**config.mk**
```make
export PLATFORM = asap7
export DESIGN_NAME = alu_serial_ctrl_flat
export DESIGN_NICKNAME = d
export VERILOG_FILES = /design/src/rtl/alu_serial_ctrl_if.sv /design/src/rtl/alu_serial_ctrl.sv /design/src/flat_wrapper.sv
export SDC_FILE = /design/constraint.sdc
export NUM_CORES = 1
export LEC_CHECK = 0
export BUFFER_PORTS_ARGS = -buffer_cell BUFx4_ASAP7_75t_R
export CORE_ASPECT_RATIO = 1.5
export CORE_MARGIN = 1.5
export CORE_UTILIZATION = 45
export CORNER = TC
export DETAILED_ROUTE_END_ITERATION = 8
export PLACE_DENSITY = 0.69
export SLEW_MARGIN = 20
export SYNTH_ARGS = -nofsm -noshare
export SYNTH_HDL_FRONTEND = slang
export SYNTH_SLANG_ARGS = --single-unit
```
**constraint.sdc**
```tcl
# times in ps, capacitances in fF
create_clock -name clk -period 340 [get_ports clk]
set_clock_uncertainty 15 [all_clocks]
set_input_delay 17 -clock clk [delete_from_list [all_inputs] [get_ports clk]]
set_output_delay 17 -clock clk [all_outputs]
set_load 1 [all_outputs]
```
**src/rtl/alu_serial_ctrl_if.sv**
```systemverilog
// Handshake and slice bus for the bit-serial ALU sequencer.
interface alu_serial_ctrl_if #(
  parameter int unsigned N = 8
);
  // Request channel
  logic         req_valid;
  logic         req_ready;
  logic [N-1:0] req_a;
  logic [N-1:0] req_b;
  logic [1:0]   req_op;
  logic         req_cin;
  // 1-bit slice connection
  logic         alu_a;
  logic         alu_b;
  logic         alu_cin;
  logic [1:0]   alu_s_op;
  logic         alu_z;
  logic         alu_cout;
  // Response channel
  logic         rsp_valid;
  logic         rsp_ready;
  logic [N-1:0] rsp_z;
  logic         rsp_cout;

  // Sequencer side
  modport slave (
    input  req_valid, req_a, req_b, req_op, req_cin,
    input  alu_z, alu_cout, rsp_ready,
    output req_ready, alu_a, alu_b, alu_cin, alu_s_op,
    output rsp_valid, rsp_z, rsp_cout
  );

  // Requester / slice / consumer side
  modport master (
    output req_valid, req_a, req_b, req_op, req_cin,
    output alu_z, alu_cout, rsp_ready,
    input  req_ready, alu_a, alu_b, alu_cin, alu_s_op,
    input  rsp_valid, rsp_z, rsp_cout
  );
endinterface

```
**src/rtl/alu_serial_ctrl.sv**
```systemverilog
// Bit-serial sequencer: drives one 1-bit ALU slice LSB first to build an
// N-bit result, chaining the slice carry-out back into its carry-in.
module alu_serial_ctrl #(
  parameter int unsigned N = 8
) (
  input  logic               clk,
  input  logic               rst,
  alu_serial_ctrl_if.slave   bus
);

  localparam int unsigned CNT_W = (N > 1) ? $clog2(N) : 1;

  typedef enum logic [1:0] {
    S_IDLE = 2'd0,
    S_RUN  = 2'd1,
    S_DONE = 2'd2
  } state_t;

  state_t           r_state;
  logic [N-1:0]     r_a_sh;
  logic [N-1:0]     r_b_sh;
  logic [N-1:0]     r_z_sh;
  logic             r_carry;
  logic [1:0]       r_op;
  logic [CNT_W-1:0] r_cnt;
  logic             r_req_ready;
  logic             r_rsp_valid;

  logic             w_run;

  // Sequencer state, operand shifters and handshake flags
  always_ff @(posedge clk) begin
    if (rst) begin
      r_state     <= S_IDLE;
      r_a_sh      <= '0;
      r_b_sh      <= '0;
      r_z_sh      <= '0;
      r_carry     <= 1'b0;
      r_op        <= 2'b00;
      r_cnt       <= '0;
      r_req_ready <= 1'b1;
      r_rsp_valid <= 1'b0;
    end else begin
      case (r_state)
        S_IDLE: begin
          if (bus.req_valid) begin
            r_a_sh      <= bus.req_a;
            r_b_sh      <= bus.req_b;
            r_op        <= bus.req_op;
            r_carry     <= bus.req_cin;
            r_cnt       <= '0;
            r_req_ready <= 1'b0;
            r_state     <= S_RUN;
          end
        end
        S_RUN: begin
          r_z_sh  <= {bus.alu_z, r_z_sh[N-1:1]};
          r_carry <= bus.alu_cout;
          r_a_sh  <= r_a_sh >> 1;
          r_b_sh  <= r_b_sh >> 1;
          r_cnt   <= r_cnt + CNT_W'(1);
          if (r_cnt == CNT_W'(N - 1)) begin
            r_rsp_valid <= 1'b1;
            r_state     <= S_DONE;
          end
        end
        S_DONE: begin
          if (bus.rsp_ready) begin
            r_rsp_valid <= 1'b0;
            r_req_ready <= 1'b1;
            r_state     <= S_IDLE;
          end
        end
        default: begin
          r_rsp_valid <= 1'b0;
          r_req_ready <= 1'b1;
          r_state     <= S_IDLE;
        end
      endcase
    end
  end

  // Slice inputs are gated copies of flops so they read 0 outside RUN
  assign w_run        = (r_state == S_RUN);
  assign bus.alu_a    = w_run & r_a_sh[0];
  assign bus.alu_b    = w_run & r_b_sh[0];
  assign bus.alu_cin  = w_run & r_carry;
  assign bus.alu_s_op = w_run ? r_op : 2'b00;

  // Handshake and result come straight from flops; no path from alu_z/alu_cout
  assign bus.req_ready = r_req_ready;
  assign bus.rsp_valid = r_rsp_valid;
  assign bus.rsp_z     = r_z_sh;
  assign bus.rsp_cout  = r_carry;

endmodule

```
**src/flat_wrapper.sv**
```systemverilog
// flat-port wrapper written by rule: the top's interface ports become plain ports
module alu_serial_ctrl_flat 
#(
  parameter int unsigned N = 8
)
  (clk, rst, bus_req_valid, bus_req_a, bus_req_b, bus_req_op, bus_req_cin, bus_alu_z, bus_alu_cout, bus_rsp_ready, bus_req_ready, bus_alu_a, bus_alu_b, bus_alu_cin, bus_alu_s_op, bus_rsp_valid, bus_rsp_z, bus_rsp_cout);
  alu_serial_ctrl_if #(.N(N)) bus_i ();
  input  logic clk;
  input  logic rst;
  input wire logic [$bits(bus_i.req_valid)-1:0] bus_req_valid;
  input wire logic [$bits(bus_i.req_a)-1:0] bus_req_a;
  input wire logic [$bits(bus_i.req_b)-1:0] bus_req_b;
  input wire logic [$bits(bus_i.req_op)-1:0] bus_req_op;
  input wire logic [$bits(bus_i.req_cin)-1:0] bus_req_cin;
  input wire logic [$bits(bus_i.alu_z)-1:0] bus_alu_z;
  input wire logic [$bits(bus_i.alu_cout)-1:0] bus_alu_cout;
  input wire logic [$bits(bus_i.rsp_ready)-1:0] bus_rsp_ready;
  output wire logic [$bits(bus_i.req_ready)-1:0] bus_req_ready;
  output wire logic [$bits(bus_i.alu_a)-1:0] bus_alu_a;
  output wire logic [$bits(bus_i.alu_b)-1:0] bus_alu_b;
  output wire logic [$bits(bus_i.alu_cin)-1:0] bus_alu_cin;
  output wire logic [$bits(bus_i.alu_s_op)-1:0] bus_alu_s_op;
  output wire logic [$bits(bus_i.rsp_valid)-1:0] bus_rsp_valid;
  output wire logic [$bits(bus_i.rsp_z)-1:0] bus_rsp_z;
  output wire logic [$bits(bus_i.rsp_cout)-1:0] bus_rsp_cout;
  assign bus_i.req_valid = bus_req_valid;
  assign bus_i.req_a = bus_req_a;
  assign bus_i.req_b = bus_req_b;
  assign bus_i.req_op = bus_req_op;
  assign bus_i.req_cin = bus_req_cin;
  assign bus_i.alu_z = bus_alu_z;
  assign bus_i.alu_cout = bus_alu_cout;
  assign bus_i.rsp_ready = bus_rsp_ready;
  assign bus_req_ready = bus_i.req_ready;
  assign bus_alu_a = bus_i.alu_a;
  assign bus_alu_b = bus_i.alu_b;
  assign bus_alu_cin = bus_i.alu_cin;
  assign bus_alu_s_op = bus_i.alu_s_op;
  assign bus_rsp_valid = bus_i.rsp_valid;
  assign bus_rsp_z = bus_i.rsp_z;
  assign bus_rsp_cout = bus_i.rsp_cout;
  alu_serial_ctrl #(.N(N)) u_core (.clk(clk), .rst(rst), .bus(bus_i));
endmodule
```
-- Word-level counts from Yosys, hierarchy flattened
Index checks and enable logic that the tools add are counted.
- register bits after elaboration: 34
- output and inout bits: 16
- input bits: 25
- add/subtract/negate cells: 1
- equality and inequality tests: 6
- reduce and logical (&&, ||, !) cells: 7
- multiplexer cells: 19
- bitwise operators: 5
- operators with widths (kind ; count):
    case mux 8 bit (2 select lines) ; 2
    2-to-1 mux 8 bit ; 2
    AND reduction 3 bit ; 3
    2-to-1 mux 2 bit ; 4
    != test 2 bit, second input constant ; 3
    case mux 1 bit (3 select lines) ; 2
    case mux 2 bit (3 select lines) ; 1
    case mux 3 bit (2 select lines) ; 1
    2-to-1 mux 1 bit ; 5
    AND reduction 2 bit ; 2
    adder 3 x 1 -> 3 bit, second input constant ; 1
    AND 1 bit ; 3
    equality test 3 bit, second input constant ; 1
    2-to-1 mux 3 bit ; 1
    equality test 2 x 1 -> 1 bit, second input constant ; 1
    equality test 2 bit, second input constant ; 1
    logical NOT 2 bit ; 1
    inverter 1 bit ; 2
    case mux 1 bit (2 select lines) ; 1
    nonzero test 2 bit ; 1

-- Logic depth before layout (Yosys ltp)
Gate-level depths: netlist of the first run.
- word-level depth: 3
- gate-level depth with buffers: 5
- depth with buffers taken out: 4

-- Worst setup path before layout of the first run
No wires, ideal clock.
- path type: reg2reg
- from: register u_core.r_state[1]
- to: register u_core.r_z_sh[0], in the netlist u_core.bus.rsp_z[0]
- cell stages (with the launch flop): 5
- path slack: 116.5 ps
- arrival time: 188.3 ps
- clock period less this slack: 223.5 ps
- required time: 304.9 ps
- setup time: 20.1 ps
- path through: DFFHQNx1 > NAND2x1 > BUFx2 > BUFx3 > OA211x2
- cells in the longest elaborated chain, start to end: 1
- RTL lines (element ; RTL line ; source):
    from (decl) ; alu_serial_ctrl.sv:19 ; state_t r_state;
    from (signal assigned) ; alu_serial_ctrl.sv:34 ; r_state <= S_IDLE;
    from (signal assigned) ; alu_serial_ctrl.sv:53 ; r_state <= S_RUN;
    from (signal assigned) ; alu_serial_ctrl.sv:64 ; r_state <= S_DONE;
    equality test 2 x 1 -> 1 bit ; alu_serial_ctrl.sv:44 ; case (r_state)
    to (signal assigned) ; alu_serial_ctrl.sv:57 ; r_z_sh <= {bus.alu_z, r_z_sh[N-1:1]};
    to (decl) ; alu_serial_ctrl.sv:22 ; logic [N-1:0] r_z_sh;
Every way passes these cells.
A chain may end at the register's enable or synchronous reset.

-- Final worst setup path of the first run
- from: register u_core.r_state[1]
- to: output bus_alu_a
- cells in the longest elaborated chain, start to end: 2
- RTL lines (element ; RTL line ; source):
    equality test 2 x 1 -> 1 bit ; alu_serial_ctrl.sv:84 ; assign w_run = (r_state == S_RUN);
    AND 1 bit ; alu_serial_ctrl.sv:85 ; assign bus.alu_a = w_run & r_a_sh[0];
    to (decl) ; flat_wrapper.sv:19 ; output wire logic [$bits(bus_i.alu_a)-1:0] bus_alu_a;
Every way passes these cells.

==> flow_metrics.env, run 1 <==
export IMPL_max_cap_violations=0
export IMPL_syn_area_per_cell_um2=0.138
export IMPL_groute_usage_overall=0.0582
export IMPL_cts_root_buffer="BUFx2"
export IMPL_firstDrtPassIters=3
export IMPL_min_delay_path_depth=4
export IMPL_r2r_end="u_core.r_a_sh[3]"
export IMPL_path_cells="NAND2x1, BUFx3, NOR2x1, BUFx4"
export IMPL_globalplace_congestion=0.510
export IMPL_grt_pass1_wl_um=792
export IMPL_vias=1787
export IMPL_die_h_um=11.8
export IMPL_cts_buffers=5
export IMPL_synth_cell_types=24
export IMPL_async_flop_share=0
export IMPL_antenna_cells=0
export IMPL_crit_fanout=20
export IMPL_p_leak_nw=26.4
export IMPL_fin_crit_sh=0.940
export IMPL_dr_first_iter_drc_count=30
export IMPL_clock_sinks=34
export IMPL_status="complete, no violations"
export IMPL_synth_most_common_cell="DFFHQNx1"
export IMPL_ff2ff_setup_slack_ps=59
export IMPL_fin_ws_ps=20.3
export IMPL_path_class="flop to output port"
export IMPL_die_area_um2=105
export IMPL_yosys_area_top_type="DFFHQNx1"
export IMPL_yosysTopAreaCellShare=0.423
export IMPL_grt_pass1_vias=1833
export IMPL_grt_ovfl_total=0
export IMPL_syn_area_um2=23.4
export IMPL_cp_data_required_time_ps=308
export IMPL_clkLatencyLatePin_ps=52
export IMPL_dp_slack_ps=63.3
export IMPL_slowest_delay_ps=100
export IMPL_syn_inst=170
export IMPL_hpwlAfterDp_um=336
export IMPL_synth_yosys_warnings=1
export IMPL_wl_per_cell_um=1.59
export IMPL_stdcell_count=310
export IMPL_areaGrowthSynthToFinish_pct=36.7
export IMPL_drt_total_wl_um=493
export IMPL_synth_area_top_cells="DFFHQNx1, AOI221x1, OA21x2"
export IMPL_cts_setup_buffers=0
export IMPL_nets=270
export IMPL_cts_max_level=2
export IMPL_tritoncts="built"
export IMPL_max_vdd_ir_drop_mv=4.56
export IMPL_final_core_util=0.635
export IMPL_r2r_worst_path_cells=6
export IMPL_cts_buffer_depth=2
export IMPL_fin_tns_setup_ps=0
export IMPL_ios=41
export IMPL_hp_class="input port to flop"
export IMPL_setup_viol=0
export IMPL_tightest_slew_ps=117
export IMPL_ys_seq_area_frac=0.423
export IMPL_hold_path_startpoint="bus_req_b[2]"
export IMPL_finalPower_mw=0.268
export IMPL_post_route_drc_count=0
export IMPL_synth_nets=195
export IMPL_drive_gt1_frac=0.520
export IMPL_core_area_um2=50.4
export IMPL_timing_final_max_slew_violations=0
export IMPL_dp_cells=263
export IMPL_port_buffers=40
export IMPL_min_to="u_core.r_b_sh[2]"
export IMPL_rsz0062_at_grt="no"
export IMPL_hold_viol_final=0
export IMPL_ant_nets=0
export IMPL_start_util=0.465
export IMPL_slew_headroom=0.634
export IMPL_power_density_nw_per_um2=8380
export IMPL_yosys_register_bits=34
export IMPL_fp_row_count=32
export IMPL_cp_slowest_cell="DFFHQNx1"
export IMPL_critPathLaunchType="flop"
export IMPL_end_kind="output port"
export IMPL_grt_max_degree=21
export IMPL_timing_fmax_mhz=3130
export IMPL_routed_via_density=5.76
export IMPL_reg2reg_from="u_core.r_state[0]"
export IMPL_synth_ff_type="DFFHQNx1"
export IMPL_netlist_top_cells_count="DFFHQNx1, INVx1, NAND2x1, OA21x2, AOI221x1"
export IMPL_path_clk_slew_ps=33
export IMPL_min_period_ps=320
export IMPL_worstPathArrival_ps=288
export IMPL_die_w_um=8.89
-- power by group --
| part | total (mW) | switching (mW) | leakage [nW] | internal (mW) |
|---|---|---|---|---|
| clock | 0.0747 | 0.0393 | 0.853 | 0.0354 |
| combinational | 0.0601 | 0.0255 | 17.8 | 0.0346 |
| sequential | 0.133 | 0.00562 | 7.72 | 0.128 |
| total | 0.268 | 0.0705 | 26.4 | 0.198 |
-- state kept, by name, indices dropped and copies added, names as in the netlist --
register              cells
u_core.bus.req_ready      1
u_core.bus.rsp_cout       1
u_core.bus.rsp_valid      1
u_core.bus.rsp_z          8
u_core.r_a_sh             8
u_core.r_b_sh             8
u_core.r_cnt              3
u_core.r_op               2
u_core.r_state            2
-- what timing repair did --
item / 4_1_cts / 5_1_grt
setup endpoints to repair: 0 / 4
hold endpoints to repair: 23 / 6
resized for setup: 0 / 1
hold buffers: 33 / 6
-- worst max-delay path by stage --
stage	startpoint	end	slack [ps]	depth (start not counted)
3_5_place_dp	u_core.r_state[0]	u_core.r_a_sh[6]	63	4
4_1_cts	u_core.r_state[0]	bus_alu_a	6	5
6_report	u_core.r_state[1]	bus_alu_a	20	4
3_3_place_gp	u_core.r_state[0]	u_core.r_a_sh[6]	66	4
2_1_floorplan	u_core.r_state[1]	u_core.bus.rsp_z[0]	117	4
5_1_grt	u_core.r_state[1]	bus_alu_a	7	4
-- area by class of cell --
type                    count  area [µm²]
well taps                  64        1.87
repair buffers             82        7.19
fillers                   289        18.4
multi-input cells         101        11.3
clock buffers               8       0.758
inverters                  21       0.977
flip-flops and latches     34        9.93
-- placed cells by master, fill, tap and decap left out, types with 2 or more instances in the layout --
cell	instances
AND2x2	2
AND3x1	4
AO21x1	12
AOI221x1	13
BUFx2	45
BUFx3	3
BUFx4	40
DFFHQNx1	33
INVx1	19
NAND2x1	18
NOR2x1	8
OA211x2	11
OA21x2	18
OA22x2	2
OR3x1	6
-- metrics by stage --
stage	hold WS (ps)	area (µm²)
6_report	2.86	32.0
3_5_place_dp	42.4	28.4
4_1_cts	0.0175	31.6
3_3_place_gp	41.7	28.4
5_1_grt	0.0894	32.0
2_1_floorplan	16.0	23.4
-- cells by family (layout without fill, tap and decap cells) --
group                  count (synthesis)  count (layout)  share of synthesized area
AND/OR/NAND/NOR                       40              40                      0.150
flip-flops                            34              34                      0.423
buffers and inverters                 35             111                     0.0946
AO/OA/AOI/OAI                         61              61                      0.332
-- per-layer routing --
| metal | global-route usage | wire, µm | vias to the layer above |
|---|---|---|---|
| M1 | - | - | 742 |
| M2 | 0.110 | 178 | 936 |
| M3 | 0.123 | 248 | 85 |
| M4 | 0.0244 | 36 | 24 |
| M5 | 0.0259 | 29 | 0 |
| M6 | 0 | 0 | 0 |
| M7 | 0 | 0 | - |
-- worst max-delay path: cells and delay by family (launching register included) --
family / cells / cell delay, ps
flops: 1 / 100
simple gates: 2 / 55
buf+inv: 2 / 74
(Power assumes the default switching activity.)
==> inputs of run 2 (changes only) <==
--- a/config.mk
+++ b/config.mk
@@ -12,6 +12,7 @@
 export CORNER = TC
 export DETAILED_ROUTE_END_ITERATION = 8
 export PLACE_DENSITY = 0.69
+export SETUP_SLACK_MARGIN = 30.0
 export SLEW_MARGIN = 20
 export SYNTH_ARGS = -nofsm -noshare
 export SYNTH_HDL_FRONTEND = slang
==> run 2 against run 1 <==
  * Clock-buffer cell count unchanged
  * Die area stayed put
  * Non-clock buffer count grew 6
  * Cell count up 1.9%
  * Wire length up 0.41%
  * Core utilization rose by 1.1 points
  * Largest cell class unchanged
  * Largest power group unchanged
  * Highest routed layer unchanged
==> flow_metrics.env, run 2 (synthesized netlist as in run 1, its figures left out) <==
export IMPL_path_class="flop to output port"
export IMPL_drt_total_wl_um=495
export IMPL_r2r_end="u_core.r_a_sh[3]"
export IMPL_areaGrowthSynthToFinish_pct=39.1
export IMPL_finalPower_mw=0.269
export IMPL_antenna_cells=0
export IMPL_cp_depth=5
export IMPL_vias=1840
export IMPL_crit_family="buffers and inverters"
export IMPL_ios=41
export IMPL_firstDrtPassIters=2
export IMPL_tightest_slew_ps=102
export IMPL_slew_headroom=0.681
export IMPL_cts_root_buffer="BUFx2"
export IMPL_end_kind="output port"
export IMPL_clock_sinks=34
export IMPL_fp_row_count=32
export IMPL_cts_max_level=2
export IMPL_groute_usage_overall=0.0582
export IMPL_cp_slowest_cell="DFFHQNx2"
export IMPL_path_cells="INVx2, NAND2x1, BUFx4f, NOR2x1, BUFx4"
export IMPL_rsz0062_at_grt="no"
export IMPL_hpwlAfterDp_um=336
export IMPL_max_cap_violations=0
export IMPL_grt_pass1_wl_um=793
export IMPL_p_sw_mw=0.0708
export IMPL_hold_path_startpoint="bus_req_b[3]"
export IMPL_combPwrFrac=0.228
export IMPL_post_route_drc_count=0
export IMPL_grt_ovfl_total=0
export IMPL_min_delay_path_depth=4
export IMPL_tritoncts="built"
export IMPL_cts_buffers=5
export IMPL_crit_buf_inv=3
export IMPL_wl_per_cell_um=1.57
export IMPL_hp_class="input port to flop"
export IMPL_setup_viol=0
export IMPL_die_area_um2=105
export IMPL_die_w_um=8.89
export IMPL_worstPathArrival_ps=265
export IMPL_min_to="u_core.r_b_sh[3]"
export IMPL_timing_final_max_slew_violations=0
export IMPL_mostFrequentLayoutCell="BUFx2"
export IMPL_core_area_um2=50.4
export IMPL_cts_buffer_depth=2
export IMPL_port_buffers=40
export IMPL_reg2reg_from="u_core.r_state[0]"
export IMPL_globalplace_congestion=0.510
export IMPL_routed_via_density=5.82
export IMPL_slowest_delay_ps=74
export IMPL_ff2ff_setup_slack_ps=68
export IMPL_start_util=0.465
export IMPL_fin_crit_sh=0.872
export IMPL_die_h_um=11.8
export IMPL_crit_fanout=20
export IMPL_max_vdd_ir_drop_mv=4.68
export IMPL_grt_max_degree=21
export IMPL_internal_power_mw=0.198
export IMPL_clockPowerShare=0.278
export IMPL_critPathLaunchType="flop"
export IMPL_grt_pass1_vias=1850
export IMPL_ant_nets=0
export IMPL_cp_data_required_time_ps=308
export IMPL_sw_frac_of_total=0.263
export IMPL_fin_tns_setup_ps=0
export IMPL_p_leak_nw=27.6
export IMPL_final_cell_mix="BUFx2, BUFx4, DFFHQNx1"
export IMPL_nets=276
export IMPL_drive_gt1_frac=0.536
export IMPL_hold_viol_final=0
export IMPL_r2r_worst_path_cells=6
export IMPL_seqPwrFrac=0.494
export IMPL_dr_first_iter_drc_count=21
export IMPL_min_period_ps=297
export IMPL_clkLatencyLatePin_ps=52
export IMPL_path_clk_slew_ps=34
export IMPL_status="complete, no violations"
export IMPL_power_density_nw_per_um2=8260
export IMPL_timing_fmax_mhz=3370
-- run 2: final cells by class --
cell class / count / area (µm²)
clock buffers: 8 / 0.758
fillers: 288 / 17.8
inverters: 21 / 0.977
multi-input cells: 101 / 11.3
flip-flops and latches: 34 / 9.94
well taps: 64 / 1.87
repair buffers: 88 / 7.74
-- run 2: power by group through the flow --
stage / Sequential, mW / Combinational, mW / Clock (mW)
3_5_place_dp: 0.138 / 0.0519 / 0
5_1_grt: 0.134 / 0.0643 / 0.0794
2_1_floorplan: 0.137 / 0.0382 / 0
3_3_place_gp: 0.138 / 0.0516 / 0
6_report: 0.133 / 0.0613 / 0.0748
4_1_cts: 0.133 / 0.0601 / 0.0756
-- run 2: worst register-to-register path, stage by stage, from the launching register on --
cell and delay, ps:
DFFHQNx2 78, INVx2 33, NAND2x1 20, BUFx3 37
OA21x2 40, AOI221x1 15, BUFx2 22
-- run 2: worst max-delay path by stage --
stage,endpoint,startpoint
after floorplan,u_core.bus.rsp_z[0],u_core.r_state[1]
after global placement,u_core.r_a_sh[6],u_core.r_state[0]
after detailed placement,u_core.r_a_sh[6],u_core.r_state[0]
after CTS,bus_alu_a,u_core.r_state[1]
after global routing,bus_alu_a,u_core.r_state[0]
final,bus_alu_a,u_core.r_state[0]
-- run 2: metal layers --
metal | global-route usage | vias up | wire length (µm)
M7 | 0 | - | 0
M1 | - | 754 | -
M4 | 0.0244 | 26 | 38
M2 | 0.109 | 972 | 176
M5 | 0.0251 | 0 | 28
M6 | 0 | 0 | 0
M3 | 0.124 | 88 | 252
-- run 2: repair_timing --
| action | CTS | global route |
|---|---|---|
| resized for setup | 2 | 1 |
| hold endpoints to repair | 24 | 6 |
| endpoints found under the setup margin | 4 | 4 |
| hold buffers | 33 | 6 |
| pin swaps | 0 | 0 |
| setup buffers | 2 | 4 |
-- run 2: metrics by stage --
step	hold WS (ps)	util	cells	cell area, µm²	worst slack, ps
after floorplan	16.0	-	170	23.4	117
after global placement	41.7	0.564	263	28.4	65.8
after detailed placement	42.4	0.564	263	28.4	63.3
after CTS	0.0175	0.630	306	31.8	36.2
after global routing	0.0894	0.647	316	32.6	31.1
final	3.45	0.647	316	32.6	43.5
==> inputs of run 3 (changes only) <==
--- a/config.mk
+++ b/config.mk
@@ -5,6 +5,7 @@
 export SDC_FILE = /design/constraint.sdc
 export NUM_CORES = 1
 export LEC_CHECK = 0
+export ABC_AREA = 1
 export BUFFER_PORTS_ARGS = -buffer_cell BUFx4_ASAP7_75t_R
 export CORE_ASPECT_RATIO = 1.5
 export CORE_MARGIN = 1.5
==> run 3 against run 2 <==
  * Global-route usage is 0.60 points lower
  * Cell count is 12% higher
  * Fmax increased by 0.97%
  * Worst hold slack gained 5.8 ps
  * Sequential power rose by 3%
  * Critical path type unchanged
  * Largest cell class unchanged
==> flow_metrics.env, run 3 <==
export IMPL_cts_setup_buffers=0
export IMPL_yosys_register_bits=34
export IMPL_async_flop_share=0
export IMPL_ios=41
export IMPL_clock_sinks=34
export IMPL_synth_compound_area_share=0.262
export IMPL_max_cap_violations=0
export IMPL_start_util=0.461
export IMPL_path_clk_slew_ps=32
export IMPL_post_route_drc_count=0
export IMPL_synth_xor_xnor_area_share=0.00610
export IMPL_routed_top_layer="M5"
export IMPL_worstPathArrival_ps=262
export IMPL_synth_comb_area_leader="compound AO/OA/AOI/OAI gates"
export IMPL_fin_ws_ps=46.3
export IMPL_synth_yosys_warnings=1
export IMPL_synth_nets=242
export IMPL_timing_final_max_slew_violations=0
export IMPL_hold_path_startpoint="bus_req_cin"
export IMPL_critPathLaunchType="flop"
export IMPL_die_w_um=9.24
export IMPL_synth_ff_type="DFFHQNx1"
export IMPL_wl_per_cell_um=1.25
export IMPL_port_buffers=40
export IMPL_setup_viol=0
export IMPL_netlist_top_cells_count="NAND2x1, DFFHQNx1, AOI21x1, INVx1, OAI21x1"
export IMPL_nets=311
export IMPL_min_period_ps=294
export IMPL_fin_crit_sh=0.864
export IMPL_crit_family="buffers and inverters"
export IMPL_fp_row_count=34
export IMPL_syn_area_per_cell_um2=0.121
export IMPL_cts_root_buffer="BUFx2"
export IMPL_whs_ps=9.28
export IMPL_slew_headroom=0.548
export IMPL_cts_buffers=5
export IMPL_routed_via_density=5.13
export IMPL_final_seq_area_um2=9.93
export IMPL_fin_tns_setup_ps=0
export IMPL_power_density_nw_per_um2=8130
export IMPL_drt_total_wl_um=445
export IMPL_antenna_cells=0
export IMPL_core_area_um2=57.0
export IMPL_status="complete, no violations"
export IMPL_mostFrequentLayoutCell="NAND2x1"
export IMPL_end_kind="output port"
export IMPL_multiInputGateArea_um2=13.7
export IMPL_die_h_um=12.4
export IMPL_cp_data_required_time_ps=308
export IMPL_cts_buffer_depth=2
export IMPL_globalplace_congestion=0.486
export IMPL_crit_fanout=31
export IMPL_path_cells="INVx2, NAND2x1, BUFx4f, NOR2x1, BUFx4"
export IMPL_tritoncts="built"
export IMPL_ant_nets=0
export IMPL_path_class="flop to output port"
export IMPL_final_cell_mix="NAND2x1, BUFx4, BUFx2"
export IMPL_stdcell_count=355
export IMPL_synth_area_top_cells="DFFHQNx1, AOI21x1, NAND2x1"
export IMPL_wl_m4_um=19
export IMPL_synth_cell_types=19
export IMPL_dr_first_iter_drc_count=22
export IMPL_r2r_worst_path_cells=6
export IMPL_cp_slowest_cell="DFFHQNx2"
export IMPL_min_delay_path_depth=5
export IMPL_ys_seq_area_frac=0.377
export IMPL_grt_ovfl_total=0
export IMPL_synth_fa_ha_area_frac=0
export IMPL_cts_max_level=2
export IMPL_rsz0062_at_grt="no"
export IMPL_dp_cells=316
export IMPL_hold_viol_final=0
export IMPL_m3_length_um=228
export IMPL_yosysTopAreaCellShare=0.377
export IMPL_hp_class="input port to flop"
export IMPL_startpoint="u_core.r_state[0]"
export IMPL_grt_pass1_wl_um=790
export IMPL_synth_most_common_cell="NAND2x1"
export IMPL_reg2reg_from="u_core.r_state[1]"
export IMPL_hpwlAfterDp_um=313
export IMPL_clkLatencyLatePin_ps=51
export IMPL_slowest_delay_ps=78
export IMPL_vias=1822
export IMPL_tightest_slew_ps=145
export IMPL_dp_slack_ps=81.8
export IMPL_grt_pass1_vias=1915
export IMPL_timing_fmax_mhz=3400
export IMPL_min_to="u_core.bus.rsp_cout"
export IMPL_finalPower_mw=0.281
export IMPL_drive_gt1_frac=0.373
export IMPL_r2r_end="u_core.bus.rsp_cout"
export IMPL_die_area_um2=114
export IMPL_firstDrtPassIters=2
export IMPL_crit_buf_inv=3
export IMPL_max_vdd_ir_drop_mv=1.96
export IMPL_yosys_area_top_type="DFFHQNx1"
export IMPL_areaGrowthSynthToFinish_pct=31.5
export IMPL_groute_usage_overall=0.0521
export IMPL_syn_inst=217
export IMPL_syn_area_um2=26.3
export IMPL_p_leak_nw=28.2
export IMPL_grt_max_degree=34
export IMPL_ff2ff_setup_slack_ps=69
export IMPL_fillCellCount=332
export IMPL_yosys_area_share_simple=0.254
export IMPL_wl_m2_um=163
-- run 3: changes by cell type after synthesis, moves of 4 or more --
cell,previous run,this run
AO21x1,12,8
INVx1,19,33
AND2x2,2,18
OA211x2,11,0
OA21x2,18,0
NAND2x1,18,42
OAI21x1,1,20
AOI221x1,13,0
AOI21x1,1,33
OR3x1,6,0
BUFx2,7,3
-- run 3: repair_timing --
item	4_1_cts	5_1_grt
resized for setup	2	1
cloned	0	0
endpoints found under the hold margin	33	1
hold buffers	30	1
endpoints found under the setup margin	5	2
-- run 3: routing by layer --
metal,vias to the layer above,global-route usage
M1,805,-
M2,929,0.0938
M3,57,0.116
M4,31,0.0147
M5,0,0.0286
M6,0,0
M7,-,0
-- run 3: worst max-delay path by stage --
stage / slack, ps / cells after the start / endpoint
after floorplan: 116 / 6 / u_core.bus.rsp_cout
after global placement: 85 / 6 / u_core.r_b_sh[1]
after detailed placement: 82 / 6 / u_core.r_a_sh[4]
after CTS: 38 / 5 / bus_alu_a
after global routing: 34 / 5 / bus_alu_a
final: 46 / 5 / bus_alu_a
-- run 3: worst min-delay path, cell delays in order --
cell and delay (ps):
BUFx4 22, NAND2x1 11, AND2x2 19, BUFx2 17, AOI21x1 8
-- run 3: logic make-up after synthesis --
family | count (synthesis)
DFF | 34
buffers and inverters | 47
and+or+nand+nor | 74
xor gates and xnor gates | 1
AOI/OAI and AO/OA | 61
-- run 3: layout make-up --
type / instances / area share
flip-flops and latches: 34 / 0.287
repair buffers: 73 / 0.191
clock buffers: 8 / 0.0207
well taps: 68 / 0.0573
inverters: 36 / 0.0472
multi-input cells: 136 / 0.397
-- run 3: report_power, final --
group / internal, mW / switching, mW / leakage (nW)
sequential: 0.130 / 0.00640 / 7.71
clock: 0.0309 / 0.0395 / 0.750
combinational: 0.0360 / 0.0381 / 19.7
total: 0.197 / 0.0840 / 28.2
-- run 3: through the flow --
step	instance area [µm²]	utilization
after floorplan	26.3	-
after global placement	31.6	0.554
after detailed placement	31.6	0.554
after CTS	34.5	0.605
after global routing	34.6	0.607
final	34.6	0.607
